**src/rtl/stack_seq_pkg.sv**
```systemverilog
// Shared definitions for the stack sequencer and the decode stage:
// request opcode encoding, sequencer state set and default stack bounds.
package stack_seq_pkg;

  localparam logic [1:0] OP_PUSH1 = 2'd0;
  localparam logic [1:0] OP_POP1  = 2'd1;
  localparam logic [1:0] OP_PUSH2 = 2'd2;
  localparam logic [1:0] OP_POP2  = 2'd3;

  localparam logic [31:0] DEF_SP_INIT     = 32'h0000_0FFF;
  localparam logic [31:0] DEF_STACK_LIMIT = 32'h0000_0F00;

  typedef enum logic [2:0] {
    ST_IDLE,
    ST_PUSH_HI,
    ST_PUSH_LO,
    ST_POP_A,
    ST_POP_B,
    ST_POP_C
  } state_t;

  // Bit 0 of the opcode selects pop, bit 1 selects the double-word form.
  function automatic logic op_is_pop(input logic [1:0] op);
    return op[0];
  endfunction

  function automatic logic op_is_double(input logic [1:0] op);
    return op[1];
  endfunction

endpackage

```
**src/rtl/stack_addr_gen.sv**
```systemverilog
// Stack address generator (combinational). Given the SP at acceptance of a
// request, the opcode and the index of the word being transferred, produces
// the memory address, the SP after that word, and the bounds flags for the
// whole request (post-decrement push, pre-increment pop, modulo 2^32).
module stack_addr_gen
  import stack_seq_pkg::*;
#(
  parameter logic [31:0] SP_INIT     = DEF_SP_INIT,
  parameter logic [31:0] STACK_LIMIT = DEF_STACK_LIMIT
) (
  input  logic [31:0] sp,
  input  logic [1:0]  op,
  input  logic        word_idx,
  output logic [31:0] addr,
  output logic [31:0] sp_next,
  output logic        overflow,
  output logic        underflow
);

  logic [31:0] idx32;
  logic [31:0] extra;

  // Address / next-SP for the indexed word, and request-wide bounds flags.
  always_comb begin
    idx32     = {31'd0, word_idx};
    extra     = {31'd0, op_is_double(op)};
    addr      = '0;
    sp_next   = '0;
    overflow  = 1'b0;
    underflow = 1'b0;
    if (op_is_pop(op)) begin
      addr      = sp + 32'd1 + idx32;
      sp_next   = addr;
      underflow = (sp + extra + 32'd1) > SP_INIT;
    end else begin
      addr      = sp - idx32;
      sp_next   = addr - 32'd1;
      overflow  = (sp - extra) < STACK_LIMIT;
    end
  end

endmodule

```
**src/rtl/stack_sequencer.sv**
```systemverilog
// Stack sequencer: owns SP and sequences word-wide stack memory accesses for
// single-word (PUSH1/POP1) and double-word (PUSH2/POP2) requests, stalling
// the pipeline until the sequence completes.
// Optional feature macro: STACK_BOUNDS_CHECK_EN (overflow/underflow faults).
module stack_sequencer
  import stack_seq_pkg::*;
#(
  parameter logic [31:0] SP_INIT     = DEF_SP_INIT,
  parameter logic [31:0] STACK_LIMIT = DEF_STACK_LIMIT,
  parameter int unsigned WORD_W      = 16
) (
  input  logic                  clk,
  input  logic                  rst,
  input  logic                  req_valid,
  input  logic [1:0]            req_op,
  output logic                  req_ready,
  input  logic [2*WORD_W-1:0]   push_data,
  output logic [31:0]           mem_addr,
  output logic                  mem_we,
  output logic                  mem_re,
  output logic [WORD_W-1:0]     mem_wdata,
  input  logic [WORD_W-1:0]     mem_rdata,
  output logic [2*WORD_W-1:0]   pop_data,
  output logic                  pop_valid,
  output logic                  stall,
  output logic [31:0]           sp_out,
  output logic                  fault
);

  state_t              state, state_d;
  logic [31:0]         sp, sp_d;
  logic [31:0]         base_q;
  logic [1:0]          op_q;
  logic [2*WORD_W-1:0] data_q;
  logic [WORD_W-1:0]   lo_q;

  logic        accept;
  logic        bounds_err;
  logic [31:0] gen_sp, gen_addr, gen_sp_next;
  logic [1:0]  gen_op;
  logic        gen_idx;
  logic        ovf, unf;

  assign req_ready = (state == ST_IDLE);
  assign stall     = (state != ST_IDLE);
  assign sp_out    = sp;
  assign accept    = req_valid && req_ready;

  // Addresses are generated from the SP captured at acceptance plus the word
  // index, so multi-cycle sequences do not depend on the live SP register.
  assign gen_sp  = (state == ST_IDLE) ? sp : base_q;
  assign gen_op  = (state == ST_IDLE) ? req_op : op_q;
  assign gen_idx = (state == ST_PUSH_LO) || (state == ST_POP_B);

  stack_addr_gen #(
    .SP_INIT     (SP_INIT),
    .STACK_LIMIT (STACK_LIMIT)
  ) u_addr_gen (
    .sp        (gen_sp),
    .op        (gen_op),
    .word_idx  (gen_idx),
    .addr      (gen_addr),
    .sp_next   (gen_sp_next),
    .overflow  (ovf),
    .underflow (unf)
  );

`ifdef STACK_BOUNDS_CHECK_EN
  assign bounds_err = accept && (ovf || unf);
`else
  logic unused_bounds;
  assign unused_bounds = ovf | unf;
  assign bounds_err    = 1'b0;
`endif

  // Next-state, SP update and memory strobes.
  always_comb begin
    state_d   = state;
    sp_d      = sp;
    mem_we    = 1'b0;
    mem_re    = 1'b0;
    mem_addr  = '0;
    mem_wdata = '0;
    case (state)
      ST_IDLE: begin
        if (accept && !bounds_err) begin
          case (req_op)
            OP_PUSH1: begin
              mem_we    = 1'b1;
              mem_addr  = gen_addr;
              mem_wdata = push_data[WORD_W-1:0];
              sp_d      = gen_sp_next;
            end
            OP_POP1: begin
              mem_re   = 1'b1;
              mem_addr = gen_addr;
              sp_d     = gen_sp_next;
              state_d  = ST_POP_C;
            end
            OP_PUSH2: state_d = ST_PUSH_HI;
            OP_POP2:  state_d = ST_POP_A;
          endcase
        end
      end
      ST_PUSH_HI: begin
        mem_we    = 1'b1;
        mem_addr  = gen_addr;
        mem_wdata = data_q[2*WORD_W-1:WORD_W];
        sp_d      = gen_sp_next;
        state_d   = ST_PUSH_LO;
      end
      ST_PUSH_LO: begin
        mem_we    = 1'b1;
        mem_addr  = gen_addr;
        mem_wdata = data_q[WORD_W-1:0];
        sp_d      = gen_sp_next;
        state_d   = ST_IDLE;
      end
      ST_POP_A: begin
        mem_re   = 1'b1;
        mem_addr = gen_addr;
        sp_d     = gen_sp_next;
        state_d  = ST_POP_B;
      end
      ST_POP_B: begin
        mem_re   = 1'b1;
        mem_addr = gen_addr;
        sp_d     = gen_sp_next;
        state_d  = ST_POP_C;
      end
      ST_POP_C: state_d = ST_IDLE;
      default:  state_d = ST_IDLE;
    endcase
  end

  // State, SP and request context registers.
  always_ff @(posedge clk) begin
    if (rst) begin
      state  <= ST_IDLE;
      sp     <= SP_INIT;
      base_q <= '0;
      op_q   <= OP_PUSH1;
      data_q <= '0;
    end else begin
      state <= state_d;
      sp    <= sp_d;
      if (accept) begin
        base_q <= sp;
        op_q   <= req_op;
        data_q <= push_data;
      end
    end
  end

  // Pop result assembly and the one-cycle pop_valid / fault pulses.
  always_ff @(posedge clk) begin
    if (rst) begin
      lo_q      <= '0;
      pop_data  <= '0;
      pop_valid <= 1'b0;
      fault     <= 1'b0;
    end else begin
      pop_valid <= (state == ST_POP_C);
      fault     <= bounds_err;
      if (state == ST_POP_B) lo_q <= mem_rdata;
      if (state == ST_POP_C) begin
        pop_data <= op_is_double(op_q) ? {mem_rdata, lo_q}
                                       : {{WORD_W{1'b0}}, mem_rdata};
      end
    end
  end

endmodule

```
**config.mk**
```make
export PLATFORM = asap7
export DESIGN_NAME = stack_sequencer
export DESIGN_NICKNAME = d
export VERILOG_FILES = /design/src/rtl/stack_seq_pkg.sv /design/src/rtl/stack_addr_gen.sv /design/src/rtl/stack_sequencer.sv
export SDC_FILE = /design/constraint.sdc
export NUM_CORES = 1
export LEC_CHECK = 0
export ABC_AREA = 1
export BUFFER_PORTS_ARGS = -buffer_cell BUFx2_ASAP7_75t_R
export CAP_MARGIN = 5
export CORE_MARGIN = 2
export CORE_UTILIZATION = 45
export CORNER = WC
export DETAILED_ROUTE_END_ITERATION = 10
export GPL_TIMING_DRIVEN = 1
export PLACE_DENSITY = 0.79
export SYNTH_ARGS = -nofsm -noshare
export SYNTH_HDL_FRONTEND = slang
export SYNTH_HIERARCHICAL = 1
export SYNTH_MINIMUM_KEEP_SIZE = 0
export SYNTH_SLANG_ARGS = --single-unit
```
**constraint.sdc**
```tcl
# times in ps, capacitances in fF
create_clock -name clk -period 900 [get_ports clk]
set_clock_uncertainty 15 [all_clocks]
set_input_delay 135 -clock clk [delete_from_list [all_inputs] [get_ports clk]]
set_output_delay 135 -clock clk [all_outputs]
set_load 2 [all_outputs]
```
**asap7_excerpts/config.mk**
```make
# Excerpt of asap7/config.mk
# A value set with ?= is a default, which the design's own settings replace.
export DONT_USE_CELLS          = *x1p*_ASAP7* *xp*_ASAP7*
export DONT_USE_CELLS          += SDF* ICG*
export IO_PLACER_H             ?= M4
export IO_PLACER_V             ?= M5
export PLACE_DENSITY ?= 0.60
export MIN_ROUTING_LAYER       ?= M2
export MIN_CLK_ROUTING_LAYER   ?= M4
export MAX_ROUTING_LAYER       ?= M7
```
**asap7_excerpts/tech.lef**
```lef
# Excerpt of asap7/lef/asap7_tech_1x_201209.lef
LAYER M2
  TYPE ROUTING ;
  DIRECTION HORIZONTAL ;
  WIDTH 0.018 ;
  PITCH 0.045 0.036 ;
END M2
LAYER M3
  TYPE ROUTING ;
  DIRECTION VERTICAL ;
  PITCH 0.036 ;
  WIDTH 0.018 ;
END M3
LAYER M4
  TYPE ROUTING ;
  DIRECTION HORIZONTAL ;
  PITCH 0.048 ;
  WIDTH 0.024 ;
END M4
LAYER M5
  TYPE ROUTING ;
  DIRECTION VERTICAL ;
  PITCH 0.048 ;
  WIDTH 0.024 ;
END M5
LAYER M6
  TYPE ROUTING ;
  DIRECTION HORIZONTAL ;
  PITCH 0.064 ;
  WIDTH 0.032 ;
END M6
LAYER M7
  TYPE ROUTING ;
  DIRECTION VERTICAL ;
  PITCH 0.064 ;
  WIDTH 0.032 ;
  TYPE ROUTING ;
  DIRECTION VERTICAL ;
END M7
# Excerpt of asap7/lef/asap7sc7p5t_28_R_1x_220121a.lef
SITE asap7sc7p5t
  CLASS CORE ;
  SIZE 0.054 BY 0.270 ;
END asap7sc7p5t
```
**asap7_excerpts/setRC.tcl**
```tcl
# Excerpt of asap7/setRC.tcl
# kohm/um and fF/um, for estimates until the routed wires are extracted.
set_layer_rc -layer M2 -resistance 4.62311E-02 -capacitance 1.84542E-01
set_layer_rc -layer M3 -resistance 3.63251E-02 -capacitance 1.53955E-01
set_layer_rc -layer M4 -resistance 2.03083E-02 -capacitance 1.89434E-01
set_layer_rc -layer M5 -resistance 1.93005E-02 -capacitance 1.71593E-01
set_layer_rc -layer M6 -resistance 1.18619E-02 -capacitance 1.76146E-01
set_layer_rc -layer M7 -resistance 1.25311E-02 -capacitance 1.47030E-01
set_wire_rc -signal -resistance 3.23151E-02 -capacitance 1.73323E-01
set_wire_rc -clock -resistance 5.13971E-02 -capacitance 1.44549E-01
```
**asap7_excerpts/cells.lib**
```liberty
/* An excerpt, not the whole library; the values are those that the flow read. It holds, for a
   selection of cell families, the type with the most instances after synthesis of run 1. Some cells
   of the worst setup path after synthesis of run 1 are included. Some of that path's arcs have
   their delay table, in full. Of an arc's conditions, only those that set its delay on the path are
   kept. Units and nominal conditions, the same in each file, are given once. Other cells,
   attributes and tables are omitted. */
/* asap7/lib/NLDM/asap7sc7p5t_AO_RVT_SS_nldm_211120.lib.gz */
library (asap7sc7p5t_AO_RVT_SS_nldm_211120) {
  delay_model : table_lookup;
  capacitive_load_unit (1,ff);
  leakage_power_unit : "1pW";
  time_unit : "1ps";
  voltage_unit : "1V";
  input_threshold_pct_fall : 50;
  input_threshold_pct_rise : 50;
  nom_temperature : 100;
  nom_voltage : 0.63;
  output_threshold_pct_fall : 50;
  output_threshold_pct_rise : 50;
  slew_lower_threshold_pct_fall : 10;
  slew_lower_threshold_pct_rise : 10;
  slew_upper_threshold_pct_fall : 90;
  slew_upper_threshold_pct_rise : 90;
  operating_conditions (PVT_0P63V_100C) {
    process : 1;
    temperature : 100;
    voltage : 0.63;
  }
  cell (AO21x1_ASAP7_75t_R) {
    area : 0.08748;
    leakage_power () {
      value : 1595.57;
    }
    pin (Y) {
      direction : output;
      function : "(A1 * A2) + (B)";
    }
    pin (A1) {
      direction : input;
      capacitance : 0.514506;
    }
    pin (A2) {
      direction : input;
      capacitance : 0.528252;
    }
    pin (B) {
      direction : input;
      capacitance : 0.529141;
    }
  }
}
/* asap7/lib/NLDM/asap7sc7p5t_INVBUF_RVT_SS_nldm_220122.lib.gz */
library (asap7sc7p5t_INVBUF_RVT_SS_nldm_211120) {
  cell (INVx1_ASAP7_75t_R) {
    area : 0.04374;
    leakage_power () {
      value : 707.158;
    }
    pin (Y) {
      direction : output;
      function : "!A";
    }
    pin (A) {
      direction : input;
      capacitance : 0.578766;
    }
  }
}
/* asap7/lib/NLDM/asap7sc7p5t_OA_RVT_SS_nldm_211120.lib.gz */
library (asap7sc7p5t_OA_RVT_SS_nldm_211120) {
  lu_table_template (delay_template_7x7_x1) {
    variable_1 : input_net_transition;
    variable_2 : total_output_net_capacitance;
  }
  cell (OAI21x1_ASAP7_75t_R) {
    area : 0.11664;
    pin (Y) {
      direction : output;
      function : "(!A1 * !A2) + (!B)";
      timing () {
        related_pin : "B";
        timing_sense : negative_unate;
        timing_type : combinational;
        when : "(!A1 * A2)";
        cell_rise (delay_template_7x7_x1) {
          index_1 ("5, 10, 20, 40, 80, 160, 320");
          index_2 ("0.72, 1.44, 2.88, 5.76, 11.52, 23.04, 46.08");
          values ( \
            "8.19309, 10.6471, 15.4318, 24.8415, 43.4322, 80.3532, 154.138", \
            "10.0021, 12.4443, 17.2734, 26.6699, 45.2691, 82.1106, 155.905", \
            "13.127, 16.0985, 20.9088, 30.3401, 48.9148, 85.7386, 159.617", \
            "17.3281, 21.4782, 27.9025, 37.7898, 56.5249, 93.3597, 166.807", \
            "22.5273, 28.4069, 37.5461, 51.2348, 71.7405, 108.416, 181.954", \
            "29.4795, 37.3772, 49.853, 68.9782, 97.3954, 139.059, 212.137", \
            "37.8437, 48.1842, 65.2948, 91.8773, 131.752, 189.849, 273.82" \
          );
        }
      }
    }
    pin (A1) {
      direction : input;
      capacitance : 1.02824;
    }
    pin (A2) {
      direction : input;
      capacitance : 0.874367;
    }
    pin (B) {
      direction : input;
      capacitance : 1.16756;
    }
  }
}
/* asap7/lib/NLDM/asap7sc7p5t_SEQ_RVT_SS_nldm_220123.lib */
library (asap7sc7p5t_SEQ_RVT_SS_nldm_220123) {
  cell (DFFHQNx1_ASAP7_75t_R) {
    area : 0.2916;
    leakage_power () {
      value : 3148.24;
    }
    pin (QN) {
      direction : output;
      function : "IQN";
    }
    pin (CLK) {
      direction : input;
      capacitance : 0.446638;
    }
    pin (D) {
      direction : input;
      capacitance : 0.524726;
    }
    ff (IQN,IQNN) {
      clocked_on : "CLK";
      next_state : "!D";
    }
  }
}
/* asap7/lib/NLDM/asap7sc7p5t_SIMPLE_RVT_SS_nldm_211120.lib.gz */
library (asap7sc7p5t_SIMPLE_RVT_SS_nldm_211120) {
  lu_table_template (delay_template_7x7_x1) {
    variable_1 : input_net_transition;
    variable_2 : total_output_net_capacitance;
  }
  cell (AND2x2_ASAP7_75t_R) {
    area : 0.08748;
    pin (Y) {
      direction : output;
      function : "(A * B)";
      timing () {
        related_pin : "B";
        timing_sense : positive_unate;
        timing_type : combinational;
        cell_rise (delay_template_7x7_x1) {
          index_1 ("5, 10, 20, 40, 80, 160, 320");
          index_2 ("1.44, 2.88, 5.76, 11.52, 23.04, 46.08, 92.16");
          values ( \
            "27.9971, 33.6814, 43.6938, 62.556, 99.6417, 173.513, 321.044", \
            "29.6422, 35.3243, 45.3045, 64.2141, 101.282, 175.126, 322.664", \
            "32.8624, 38.5289, 48.544, 67.4141, 104.511, 178.392, 325.949", \
            "39.1545, 44.7979, 54.791, 73.6516, 110.788, 184.788, 332.309", \
            "48.3686, 54.1786, 64.3634, 83.3068, 120.4, 194.307, 341.884", \
            "61.0362, 67.081, 77.093, 96.362, 133.583, 207.427, 354.98", \
            "77.367, 84.0879, 94.6544, 113.627, 150.68, 225.064, 372.528" \
          );
        }
      }
    }
    pin (A) {
      direction : input;
      capacitance : 0.447496;
    }
    pin (B) {
      direction : input;
      capacitance : 0.490388;
    }
  }
  cell (NAND2x1_ASAP7_75t_R) {
    area : 0.08748;
    leakage_power () {
      value : 1019.9;
    }
    pin (Y) {
      direction : output;
      function : "(!A) + (!B)";
    }
    pin (A) {
      direction : input;
      capacitance : 0.924899;
    }
    pin (B) {
      direction : input;
      capacitance : 0.924444;
    }
  }
  cell (NOR2x1_ASAP7_75t_R) {
    area : 0.08748;
    leakage_power () {
      value : 1352.53;
    }
    pin (Y) {
      direction : output;
      function : "(!A * !B)";
      timing () {
        related_pin : "B";
        timing_sense : negative_unate;
        timing_type : combinational;
        cell_rise (delay_template_7x7_x1) {
          index_1 ("5, 10, 20, 40, 80, 160, 320");
          index_2 ("0.72, 1.44, 2.88, 5.76, 11.52, 23.04, 46.08");
          values ( \
            "12.1889, 16.9342, 26.1668, 44.5129, 81.1016, 154.208, 300.317", \
            "13.4956, 18.2622, 27.5688, 45.9378, 82.7083, 155.675, 301.895", \
            "16.5138, 21.2471, 30.6211, 48.9933, 85.4895, 158.619, 304.702", \
            "20.4932, 26.8619, 36.9603, 55.316, 91.9271, 164.929, 310.919", \
            "25.4163, 33.7926, 47.462, 68.3238, 104.858, 177.894, 323.032", \
            "30.898, 42.3245, 60.5409, 88.2329, 130.883, 203.894, 349.498", \
            "36.5327, 51.5052, 75.9461, 112.316, 169.817, 256.109, 400.973" \
          );
        }
      }
    }
    pin (A) {
      direction : input;
      capacitance : 0.940205;
    }
    pin (B) {
      direction : input;
      capacitance : 0.955654;
    }
  }
}
```
[After elaboration in Yosys (flattened, before gate mapping)]
Cells that the tools add are included.
W data, S select, Z words.
Word-level totals
  register bits: 150
  output and inout bits: 118
Cells by class
  eq/ne operators: 11
  reduce and logical (&&, ||, !) cells: 12
  muxes and demuxes: 23
  add/subtract/negate cells: 4
Operator list (count)
  $mux W32: 8
  $pmux W32 S2: 2
  $pmux W16 S3: 1
  $add A32 B1 Y32: 1
  $add A32 B1 Y32 const B: 1
  $mux W16: 2
  $sub A32 B1 Y32: 1
  $sub A32 B1 Y32 const B: 1
  $pmux W3 S4: 1
  $pmux W3 S3: 1
  $eq A3 B2 Y1 const B: 2
  $eq A3 B3 Y1 const B: 2
  $reduce_or A2 Y1: 3
  $mux W1: 5
  $eq A2 B2 Y1 const B: 2
  $ne A4 B1 Y1 const B: 1
  $pmux W1 S2: 2
  $reduce_or A4 Y1: 1
  $eq A3 B1 Y1 const B: 1
  $logic_not A3 Y1: 1
  $mux W3: 1
  $reduce_and A3 Y1: 1
  $reduce_bool A3 Y1: 1
  $eq A2 B1 Y1 const B: 1
  7 further kinds: 7

[Longest topological paths before layout]
Gate-level depths: netlist of run 1.
  word-level depth: 8
  mapped depth: 22

[By module]
Netlist of run 1, hierarchy kept.
By module, submodules not included
  stack_sequencer: sequential area each 43.740 µm², cells each 998, area each 118.200 µm², instances 1
  stack_addr_gen: sequential area each 0.000 µm², cells each 757, area each 76.355 µm², instances 1

[Least setup slack after synthesis of run 1]
Ideal clock, no wire load.
  kind: register -> output
  start point: register state[1]
  end point: output port mem_addr[21]
  data arrival time: 755.5 ps
  path buffers: 2
  cell stages (with the launch flop): 16
  setup slack: -5.5 ps
  cells stage by stage: DFFHQNx1 INVx1 AND3x1 BUFx2 BUFx2 OR2x2 INVx1 AO21x1 NOR2x1 AND2x2 AND4x1 AND2x2 OAI21x1 AO21x1 OAI21x1 AND2x2
On the way
  elaborated cells on any way between the ends: 17
  those cells by class: add/sub: 3; eq/ne: 4; mux: 6; reduce/logical: 4
RTL lines
  from (decl): RTL line stack_sequencer.sv:30  | state_t state, state_d;
  from (signal assigned): RTL line stack_sequencer.sv:145  | state <= state_d;
  $eq A3 B2 Y1 / $eq A3 B3 Y1 (equally long branches): RTL line stack_sequencer.sv:53  | assign gen_idx = (state == ST_PUSH_LO) || (state == ST_POP_B);
  $logic_or A1 B1 Y1 (*): RTL line stack_sequencer.sv:53
  net gen_idx: RTL line stack_sequencer.sv:41  | logic gen_idx;
  $sub A32 B1 Y32 / $add A32 B1 Y32 (equally long branches): RTL line stack_addr_gen.sv:36, stack_addr_gen.sv:32
  $mux W32 (*): RTL line stack_addr_gen.sv:31  | if (op_is_pop(op)) begin
  net gen_addr[21]: RTL line stack_sequencer.sv:39  | logic [31:0] gen_sp, gen_addr, gen_sp_next;
  $mux W32: RTL line stack_sequencer.sv:87  | case (req_op)
  $mux W32: RTL line stack_sequencer.sv:86  | if (accept && !bounds_err) begin
  $pmux W32 S2 (*): RTL line stack_sequencer.sv:84  | case (state)
  to (decl): RTL line stack_sequencer.sv:18  | output logic [31:0] mem_addr,
Mark *: on every way through the listed nets, which the timed path passes. The rest lies on a longest branch.

[Worst setup path after layout of run 1]
  start point: register state[1]
  end point: output port mem_addr[27]
On the way
  cells in the longest elaborated chain, start to end: 8
  elaborated cells on any way between the ends: 17
  those cells by class: add/sub: 3; eq/ne: 4; mux: 6; reduce/logical: 4
Ends and longest elaborated chain
  $logic_not A3 Y1 (*): RTL line stack_sequencer.sv:51  | assign gen_sp = (state == ST_IDLE) ? sp : base_q;
  $mux W32 (*): RTL line stack_sequencer.sv:51
  net gen_sp[7]: RTL line stack_sequencer.sv:39
  $add A32 B1 Y32 (2 in series): RTL line stack_addr_gen.sv:32  | addr = sp + 32'd1 + idx32;
  $mux W32 (*): RTL line stack_addr_gen.sv:31
  net gen_addr[27]: RTL line stack_sequencer.sv:39
  $mux W32: RTL line stack_sequencer.sv:87
  $mux W32: RTL line stack_sequencer.sv:86
  $pmux W32 S2 (*): RTL line stack_sequencer.sv:84
Marks and branches as above.

[Use of the excerpt's cells after synthesis of run 1]
Cells by type
  NOR2x1: count 249, total area 21.783 µm²
  NAND2x1: count 246, total area 21.520 µm²
  INVx1: count 197, total area 8.617 µm²
  AO21x1: count 165, total area 14.434 µm²
  DFFHQNx1: count 150, total area 43.740 µm²
  AND2x2: count 97, total area 8.486 µm²
  OAI21x1: count 87, total area 10.148 µm²
  types not in the excerpt (28): count 564, total area 65.829 µm²
  all cells: count 1755, total area 194.556 µm²

[Worst setup path after synthesis of run 1, arc by arc]
Ideal clock, no wire load.
Launch
  kind: register -> output
  clock arrival at the launching flip-flop: 0.0 ps
Arcs
  DFFHQNx1: arc CLK to QN, edges rise to fall, input transition 0.0 ps, fanout 6, load capacitance 6.69 fF, cell delay 112.6 ps
  INVx1: arc A to Y, edges fall to rise, input transition 90.1 ps, fanout 3, load capacitance 1.61 fF, cell delay 39.2 ps
  AND3x1: arc A to Y, edges rise to rise, input transition 47.5 ps, fanout 1, load capacitance 0.51 fF, cell delay 42.2 ps
  BUFx2: arc A to Y, edges rise to rise, input transition 18.1 ps, fanout 9, load capacitance 7.72 fF, cell delay 50.5 ps
  BUFx2: arc A to Y, edges rise to rise, input transition 60.0 ps, fanout 10, load capacitance 8.65 fF, cell delay 66.3 ps
  OR2x2: arc B to Y, edges rise to rise, input transition 67.1 ps, fanout 5, load capacitance 5.35 fF, cell delay 58.8 ps
  INVx1: arc A to Y, edges rise to fall, input transition 44.9 ps, fanout 2, load capacitance 1.48 fF, cell delay 24.9 ps
  AO21x1: arc A2 to Y, edges fall to fall, input transition 25.8 ps, fanout 3, load capacitance 2.02 fF, cell delay 42.1 ps
  NOR2x1: arc B to Y, edges fall to rise, input transition 27.8 ps, fanout 10, load capacitance 5.56 fF, cell delay 50.2 ps
  AND2x2: arc B to Y, edges rise to rise, input transition 85.6 ps, fanout 6, load capacitance 3.84 fF, cell delay 58.5 ps
  AND4x1: arc A to Y, edges rise to rise, input transition 36.8 ps, fanout 3, load capacitance 2.25 fF, cell delay 60.0 ps
  AND2x2: arc B to Y, edges rise to rise, input transition 44.2 ps, fanout 2, load capacitance 1.40 fF, cell delay 40.0 ps
  OAI21x1: arc A2 to Y, edges rise to fall, input transition 19.0 ps, fanout 1, load capacitance 0.53 fF, cell delay 13.8 ps
  AO21x1: arc B to Y, edges fall to fall, input transition 24.4 ps, fanout 2, load capacitance 2.34 fF, cell delay 45.5 ps
  OAI21x1: arc B to Y, edges fall to rise, input transition 30.8 ps, fanout 1, load capacitance 0.45 fF, cell delay 14.0 ps
  AND2x2: arc A to Y, edges rise to rise, input transition 30.0 ps, fanout 1, load capacitance 2.00 fF, cell delay 37.0 ps
End of the path
  data arrival time: 755.5 ps
  data required time: 750.0 ps
  setup slack: -5.5 ps

==> metrics.txt, run 1 <==
most frequent cells in the layout 263 x BUFx2, 207 x NOR2x1, 200 x NAND2x1, 180 x INVx1, 148 x DFFHQNx1; max-slew violation count 0; vias after detailed routing 14560; Util after Layout 55.17%; Core Box Area 391.7 um^2; Static Leakage 2942 nW; Hold Fails Final Rpt 0; CTS Hold Buffers Added 0; Worst Max-Slew Pin Slew 251.2 ps; DRC 0; Tot GR Track Use 9.371%; Max Root-Sink Buffers 2; Routed WL per cell 2.348 um; port bufs 169; Total Wirelength 4751 um; Layout area overhead 20.45%; layout cell share with drive strength beyond 1 37.61%; die height 23.97 um; Post-Synthesis Cell Area 179.4 um^2; Root Buffer Master BUFx4; WP data arrival 783 ps; cell count after synthesis 1614; Die X 23.97 um; Final setup viols 21; DRT iter0 DRCs 318; CTS Sinks 150; # Max-Cap Violations 0; CTS buffer count 17; Nets 1917; first-pass GRT wire length 6988 um; syn avg cell area 0.1112 um^2; Max Fclk 1072 MHz; clock tree from TritonCTS built; required time worst endpoint 750 ps; H-tree levels 4; CP Class flip-flop to primary output; Worst setup SP type flip-flop; Ys Warns 33; Worst-path clk slew 26 ps; syn nets 1667; status complete, but fails checks; # IOs 171; Clk Latency, worst-skew pair 129 ps; worst hold margin 26.51 ps; HPWL after detailed placement 3380 um; Design Area, Final 216.1 um^2; power density over the cells 4940 mW/mm^2; commonest non-fill, non-tap cell in the layout BUFx2; RePlAce Congestion 0.6094; Max transition margin 21.49%; Tightest Hold Check Type primary input to flip-flop; Starting Density 45.80%; CP endpoint kind primary output; vias in the first global route 13120; Initial DRT Pass Iterations 4; final period utilization 103.6%; Antenna diodes 0; die area 574.4 um^2; CP Max Fanout 8; Rows 73; fin crit period 932.7 ps; failing checks setup timing; peak supply drop 1.803 mV; Antenna Nets Post-Route 0; Final Total Pwr 1.067 mW; via/cell ratio 7.198; RSZ-0062 raised after global routing yes; pin count of the biggest net entering global routing 65; dpl cell area 191.1 um^2; final worst slack -32.75 ps; gr ovfl total 0; pre-CTS setup slack 36.27 ps
[final timing paths]
kind | to | cells after the start | start | slack (ps)
hold reg to reg | data_q[14] | 2 | data_q[14] | 82
setup reg to reg | sp_out[16] | 22 | state[1] | 20
hold / removal | data_q[23] | 3 | push_data[23] | 27
setup / recovery | mem_addr[27] | 15 | state[1] | -33
[area by class of cell]
class | count | area, um^2
tie cells | 1 | 0.04374
clock inverters | 11 | 2.347
clock buffers | 21 | 4.884
inverters | 208 | 9.652
flip-flops and latches | 150 | 43.77
multi-input cells | 1142 | 121.2
repair buffers | 344 | 29.90
well taps | 146 | 4.257
fillers | 1837 | 175.6
[worst max-delay path, stage by stage, from the launching register on]
cell	delay [ps]
DFFHQNx2	114
BUFx6f	41
NAND3x2	41
BUFx6f	44
NOR2x1	19
AO21x2	62
NOR2x2	35
NAND2x2	26
NOR2x2	37
NAND2x1	36
OA21x2	54
NOR2x2	25
INVx1	24
OAI21x1	21
AND2x2	35
BUFx2	32
[power breakdown]
part | switching (mW) | total [mW] | internal, mW
Combinational | 0.392 | 0.678 | 0.284
Clock | 0.0743 | 0.174 | 0.0991
Sequential | 0.0176 | 0.216 | 0.198
Total | 0.484 | 1.07 | 0.581
[per-stage QoR]
| step | setup TNS [ps] | cells |
|---|---|---|
| after floorplan | 0 | 1614 |
| after global placement | 0 | 1868 |
| after detailed placement | 0 | 1868 |
| after CTS | -199.5 | 1980 |
| after global routing | -966.5 | 2023 |
| final | -409.6 | 2023 |
[what timing repair did]
item | CTS | global route
gates resized for setup | 153 | 66
pin swaps | 76 | 46
setup buffers | 77 | 42
endpoints found under the setup margin | 25 | 30
gates cloned | 4 | 1
[flip-flops by register name, summed over array words and instances (netlist names)]
name       count
lo_q          16
pop_data      32
sp_out        32
base_q        32
state          3
op_q           2
data_q        32
pop_valid      1
[per-layer routing]
| layer | share of wire, % | routed length (um) | global-route usage [%] | vias up |
|---|---|---|---|---|
| M6 | 0 | 0 | 0 | 0 |
| M2 | 33 | 1566 | 19.74 | 7703 |
| M4 | 13 | 639 | 4.042 | 164 |
| M3 | 49 | 2350 | 19.17 | 1097 |
| M7 | 0 | 0 | 0 | - |
| M5 | 4.1 | 195 | 2.565 | 0 |
| M1 | - | - | - | 5598 |
(Power assumes the default switching activity.)
==> run 2, diff against run 1 <==
==> constraint.sdc (replaced) <==
# times in ps, capacitances in fF
create_clock -name clk -period 900 [get_ports clk]
set_clock_uncertainty 15 [all_clocks]
set_input_delay 90 -clock clk [delete_from_list [all_inputs] [get_ports clk]]
set_output_delay 90 -clock clk [all_outputs]
set_load 2 [all_outputs]
==> metrics.txt, run 2 (synthesis results as in run 1) <==
placed cell count 1858 (was 1868); first-pass GRT wire length 6937 um (was 6988 um); Most common cell on crit path BUFx6f (was NOR2x2); die height 23.97 um (unchanged); H-tree levels 4 (unchanged); Antenna diodes 0 (unchanged); Total Wirelength 4706 um (was 4751 um); Nets 1945 (was 1917); Starting Density 45.80% (unchanged); # IOs 171 (unchanged); clock tree from TritonCTS built (unchanged); Tot GR Track Use 9.318% (was 9.371%); status finished clean (was complete, but fails checks); layout cell share with drive strength beyond 1 37.53% (was 37.61%); port bufs 169 (unchanged); Static Leakage 2857 nW (was 2942 nW); DRC 0 (unchanged); CTS buffer count 17 (unchanged); fin crit period 899.4 ps (was 932.7 ps); gr ovfl total 0 (unchanged); critical path's slowest cell DFFHQNx1 (was DFFHQNx2); die area 574.4 um^2 (unchanged); Design Area, Final 215.2 um^2 (was 216.1 um^2); peak per-stage delay on the critical path 102 ps (was 114 ps); pre-CTS setup slack 58.94 ps (was 36.27 ps); Initial DRT Pass Iterations 4 (unchanged); WP data arrival 794 ps (was 783 ps); CTS Sinks 150 (unchanged); CP Max Fanout 7 (was 8); RSZ-0062 raised after global routing yes (unchanged); via/cell ratio 7.109 (was 7.198); final period utilization 99.94% (was 103.6%); Layout area overhead 19.94% (was 20.45%); dpl cell area 190.3 um^2 (was 191.1 um^2); Root Buffer Master BUFx4 (unchanged); Non-Filler Instances 2051 (was 2023); final worst slack 0.5782 ps (was -32.75 ps); Core Box Area 391.7 um^2 (unchanged); Max Root-Sink Buffers 2 (unchanged); Max Fclk 1112 MHz (was 1072 MHz); peak supply drop 1.857 mV (was 1.803 mV); Worst-path clk slew 26 ps (about the same); fill count 1839 (was 1837); most frequent cells in the layout 313 x BUFx2, 210 x NOR2x1, 209 x NAND2x1, 185 x INVx1, 149 x DFFHQNx1 (was 263 x BUFx2, 207 x NOR2x1, 200 x NAND2x1, 180 x INVx1, 148 x DFFHQNx1); Max transition margin 21.98% (was 21.49%); Util after Layout 54.94% (was 55.17%); worst path bufs/invs 5 (was 4); RePlAce Congestion 0.6104 (was 0.6094); commonest non-fill, non-tap cell in the layout BUFx2 (unchanged); Worst Max-Slew Pin Slew 249.7 ps (was 251.2 ps); worst-path cell chain NAND3x2 > BUFx6f > BUFx12f > NOR2x2 > AO21x2 > INVx3 > AO21x2 > NOR2x2 > BUFx6f > AND2x4 > AND3x1 > XOR2x2 > NOR2x1 > AO21x1 > AND2x2 > BUFx6f (was BUFx6f > NAND3x2 > BUFx6f > NOR2x1 > AO21x2 > NOR2x2 > NAND2x2 > NOR2x2 > NAND2x1 > OA21x2 > NOR2x2 > INVx1 > OAI21x1 > AND2x2 > BUFx2); Antenna Nets Post-Route 0 (unchanged); vias after detailed routing 14580 (was 14560); M4 capacity usage during global routing 3.651% (was 4.042%); DRT iter0 DRCs 262 (was 318); power density over the cells 4875 mW/mm^2 (was 4940 mW/mm^2); CP endpoint kind primary output (unchanged); required time worst endpoint 795 ps (was 750 ps); Hold Fails Final Rpt 0 (unchanged); vias in the first global route 12860 (was 13120); worst hold margin 7.331 ps (was 26.51 ps); Clk Latency, worst-skew pair 135 ps (was 129 ps); # Max-Cap Violations 0 (unchanged); max-slew violation count 0 (unchanged); M3 Track Usage GR 19.49% (was 19.17%); Tightest Hold Check Type primary input to flip-flop (unchanged); Routed WL per cell 2.294 um (was 2.348 um); CP Class flip-flop to primary output (unchanged); M2 usage 19.66% (was 19.74%); layer with the highest usage M2 (unchanged); Die X 23.97 um (unchanged); Final setup viols 0 (was 21); HPWL after detailed placement 3415 um (was 3380 um); Worst setup SP type flip-flop (unchanged); pin count of the biggest net entering global routing 65 (unchanged); Rows 73 (unchanged); delay-heaviest family, CP simple AND/OR/NAND/NOR gates (unchanged)
[run 2: cell types whose count changed in the layout (fill, tap and decap cells not counted), sizes merged]
cell / delta
BUF: +30
CKINVDC: -1
INV: -1
[run 2: path summary, 6_finish.rpt]
path | slack (ps) | depth (start not counted) | from | end
min reg2reg | 82 | 2 | data_q[30] | data_q[30]
min | 7 | 4 | mem_rdata[0] | pop_data[16]
max reg2reg | 18 | 23 | state[1] | sp_out[25]
max | 0.6 | 16 | state[1] | mem_addr[29]
[run 2: cell type report]
type | count | area, um^2 | share of cell area (%)
Clock inverter | 9 | 1.764 | 0.8198
Multi-Input combinational cell | 1142 | 119.7 | 55.65
Timing Repair Buffer | 372 | 30.40 | 14.13
Inverter | 208 | 9.550 | 4.438
Sequential cell | 150 | 43.75 | 20.33
Tap cell | 146 | 4.257 | 1.978
Tie cell | 1 | 0.04374 | 0.02033
Clock buffer | 23 | 5.672 | 2.636
[run 2: what timing repair did]
action,4_1_cts,5_1_grt
setup endpoints to repair,20,20
hold endpoints to repair,51,14
gates cloned,3,1
pin swaps,7,56
hold buffers,62,14
setup buffers,19,62
resized for setup,50,98
[run 2: worst register-to-register path: cells and delay by family, from the launching register on]
| kind | cells | stage delay [ps] |
|---|---|---|
| AOI/OAI and AO/OA | 2 | 77 |
| DFF | 1 | 102 |
| and+or+nand+nor | 16 | 499 |
| buffers and inverters | 5 | 160 |
[run 2: layer usage]
layer | share of wire, % | wire length (um)
M2 | 34 | 1614
M4 | 12 | 576
M6 | 0 | 0
M5 | 3.4 | 162
M3 | 50 | 2353
M7 | 0 | 0
[run 2: report_power, final]
part / switching, mW / internal [mW] / leakage (nW)
clock: 0.0715 / 0.112 / 138
sequential: 0.0180 / 0.198 / 403
combinational: 0.380 / 0.267 / 2320
total: 0.469 / 0.577 / 2860
[run 2: stage by stage]
stage	power [mW]	TNS, ps
2_1_floorplan	0.7100	0
3_3_place_gp	0.7841	0
3_5_place_dp	0.7884	0
4_1_cts	0.9964	-31.30
5_1_grt	1.083	-188.0
6_report	1.049	0
==> run 3, diff against run 2 <==
Settings changed: CTS_CLUSTER_DIAMETER set to 15, HOLD_SLACK_MARGIN set to 15.0, PLACE_DENSITY 0.79 to 0.77.
Clock period 900 ps to 840 ps, I/O delays scaled along.
==> metrics.txt, run 3 (synthesis results as in run 1) <==
status complete, but fails checks (was finished clean); failing checks setup timing; Worst Max-Slew Pin Slew 243.0 ps (was 249.7 ps); RR Startpoint state[1] (unchanged); Starting Density 45.80% (unchanged); # Max-Cap Violations 0 (unchanged); most frequent cells in the layout 349 x BUFx2, 206 x NOR2x1, 204 x NAND2x1, 181 x INVx1, 148 x DFFHQNx1 (was 313 x BUFx2, 210 x NOR2x1, 209 x NAND2x1, 185 x INVx1, 149 x DFFHQNx1); worst-path cell chain NAND3x2 > BUFx6f > BUFx12f > AO21x1 > INVx3 > AO21x2 > NOR2x2 > AND2x4 > AND4x2 > AND2x4 > OAI21x1 > AO21x1 > OAI21x1 > AND2x2 > BUFx6f (was NAND3x2 > BUFx6f > BUFx12f > NOR2x2 > AO21x2 > INVx3 > AO21x2 > NOR2x2 > BUFx6f > AND2x4 > AND3x1 > XOR2x2 > NOR2x1 > AO21x1 > AND2x2 > BUFx6f); M3 Track Usage GR 20.42% (was 19.49%); CP Class flip-flop to primary output (unchanged); via/cell ratio 7.019 (was 7.109); Final Total Pwr 1.146 mW (was 1.049 mW); power density over the cells 5148 mW/mm^2 (was 4875 mW/mm^2); DRT iter0 DRCs 341 (was 262); Worst-path clk slew 25 ps (was 26 ps); Tot GR Track Use 9.697% (was 9.318%); Non-Filler Instances 2121 (was 2051); Sw Share 45.07% (was 44.71%); Initial DRT Pass Iterations 4 (unchanged); Static Leakage 3055 nW (was 2857 nW); Tightest Hold Check Type primary input to flip-flop (unchanged); Root Buffer Master BUFx4 (unchanged); first-pass GRT wire length 7225 um (was 6937 um); layer with the highest usage M2 (unchanged); Layout area overhead 24.04% (was 19.94%); vias in the first global route 13520 (was 12860); Clk Latency, worst-skew pair 130 ps (was 135 ps); Reg2Reg Capture Point sp_out[18] (was sp_out[25]); final worst slack -38.62 ps (was 0.5782 ps); Die X 23.97 um (unchanged); Max Root-Sink Buffers 2 (unchanged); clock tree from TritonCTS built (unchanged); Antenna Nets Post-Route 0 (unchanged); CP Max Fanout 7 (unchanged); Max transition margin 24.08% (was 21.98%); Worst setup SP type flip-flop (unchanged); Total Wirelength 4833 um (was 4706 um); M4 capacity usage during global routing 3.744% (was 3.651%); worst hold stages 5 (was 4); Worst Hold Endpoint data_q[26] (was pop_data[16]); RePlAce Congestion 0.5995 (was 0.6104); pin count of the biggest net entering global routing 51 (was 65); CTS buffer count 17 (unchanged); Nets 2015 (was 1945); Rows 73 (unchanged); die height 23.97 um (unchanged); worst path bufs/invs 4 (was 5); RSZ-0062 raised after global routing yes (unchanged); Psw 516.4 uW (was 469.0 uW); CTS Sinks 150 (unchanged); H-tree levels 4 (unchanged); Critical path origin state[1] (unchanged); clock network fraction of total power 14.8% (was 17.5%); Max Fclk 1138 MHz; CP endpoint kind primary output (unchanged); pre-CTS setup slack 25.08 ps (was 58.94 ps); sequential group share of total power 20.1% (was 20.6%); gr ovfl total 0 (unchanged); WP data arrival 780 ps (was 794 ps); flop-to-flop setup slack -3 ps (was 18 ps); max-slew violation count 0 (unchanged); vias after detailed routing 14890 (was 14580); delay-heaviest family, CP simple AND/OR/NAND/NOR gates (unchanged); layout cell share with drive strength beyond 1 40.35% (was 37.53%); HPWL after detailed placement 3442 um (was 3415 um); Hold Fails Final Rpt 0 (unchanged); commonest non-fill, non-tap cell in the layout BUFx2 (unchanged); fin crit period 878.6 ps; Antenna diodes 0 (unchanged); die area 574.4 um^2 (unchanged); peak per-stage delay on the critical path 109 ps (was 102 ps); critical path's slowest cell DFFHQNx2 (was DFFHQNx1); # IOs 171 (unchanged); DRC 0 (unchanged); Core Box Area 391.7 um^2 (unchanged); R2R depth 21 (was 23); Pint 626.3 uW (was 577.1 uW); worst hold path startpoint push_data[26] (was mem_rdata[0]); placed cell count 1876 (was 1858); final period utilization 104.6%; port bufs 169 (unchanged); Comb pwr share 65.0% (was 61.9%); peak supply drop 2.102 mV (was 1.857 mV); worst hold margin 27.31 ps (was 7.331 ps); required time worst endpoint 741 ps (was 795 ps); M2 usage 20.52% (was 19.66%); Routed WL per cell 2.279 um (was 2.294 um); Final setup viols 23 (was 0)
==> run 3: changes by cell type in the layout (fill, tap and decap cells not counted), sizes merged <==
cell and delta:
NAND3 -1, INV +3, CKINVDC -2, BUF +70
==> run 3: how the worst max path moves through the flow <==
stage / to / slack (ps) / cells after the start
6_report: mem_addr[21] / -39 / 15
2_1_floorplan: mem_addr[21] / 6 / 15
4_1_cts: mem_addr[21] / -36 / 15
3_5_place_dp: sp_out[25] / 25 / 18
5_1_grt: mem_addr[28] / -66 / 16
3_3_place_gp: sp_out[25] / 29 / 19
==> run 3: power groups by stage <==
| stage | clock network, mW | registers [mW] | logic (mW) |
|---|---|---|---|
| CTS | 0.171 | 0.230 | 0.696 |
| global route | 0.178 | 0.232 | 0.773 |
| floorplan | 0 | 0.233 | 0.528 |
| finish | 0.170 | 0.231 | 0.745 |
| detailed placement | 0 | 0.236 | 0.617 |
| global placement | 0 | 0.236 | 0.612 |
==> run 3: timing repair <==
item,4_1_cts,5_1_grt
pin swaps,38,64
gates resized for setup,149,87
hold endpoints to repair,84,0
hold buffers,101,0
endpoints found under the setup margin,29,43
gates cloned,6,1
setup buffers,49,58
==> run 3: per-stage QoR <==
stage / setup TNS, ps / area, um^2 / util [%]
after floorplan: 0 / 179.4 / -
after global placement: 0 / 191.5 / 48.90
after detailed placement: 0 / 191.5 / 48.90
after CTS: -512.0 / 214.4 / 54.74
after global routing: -1261 / 222.5 / 56.82
final: -454.5 / 222.5 / 56.82
==> run 3: layout make-up <==
type,count,area [um^2]
fillers,1807,169.1
multi-input cells,1141,120.9
flip-flops and latches,150,43.77
repair buffers,443,37.92
inverters,208,9.856
clock buffers,22,4.636
well taps,146,4.257
clock inverters,10,1.181
tie cells,1,0.04374
==> run 3: worst reg2reg max path: cells and delay by family (launching register included) <==
| kind | cells | stage delay (ps) |
|---|---|---|
| AND/OR/NAND/NOR | 10 | 318 |
| XOR/XNOR | 1 | 40 |
| AO/OA/AOI/OAI | 3 | 107 |
| flip-flops | 1 | 109 |
| buffers and inverters | 7 | 230 |
==> run 3: layer usage <==
layer,routed length [um],vias up
M7,0,-
M1,-,5794
M4,576,159
M3,2468,1013
M2,1652,7920
M5,133,2
M6,2,0
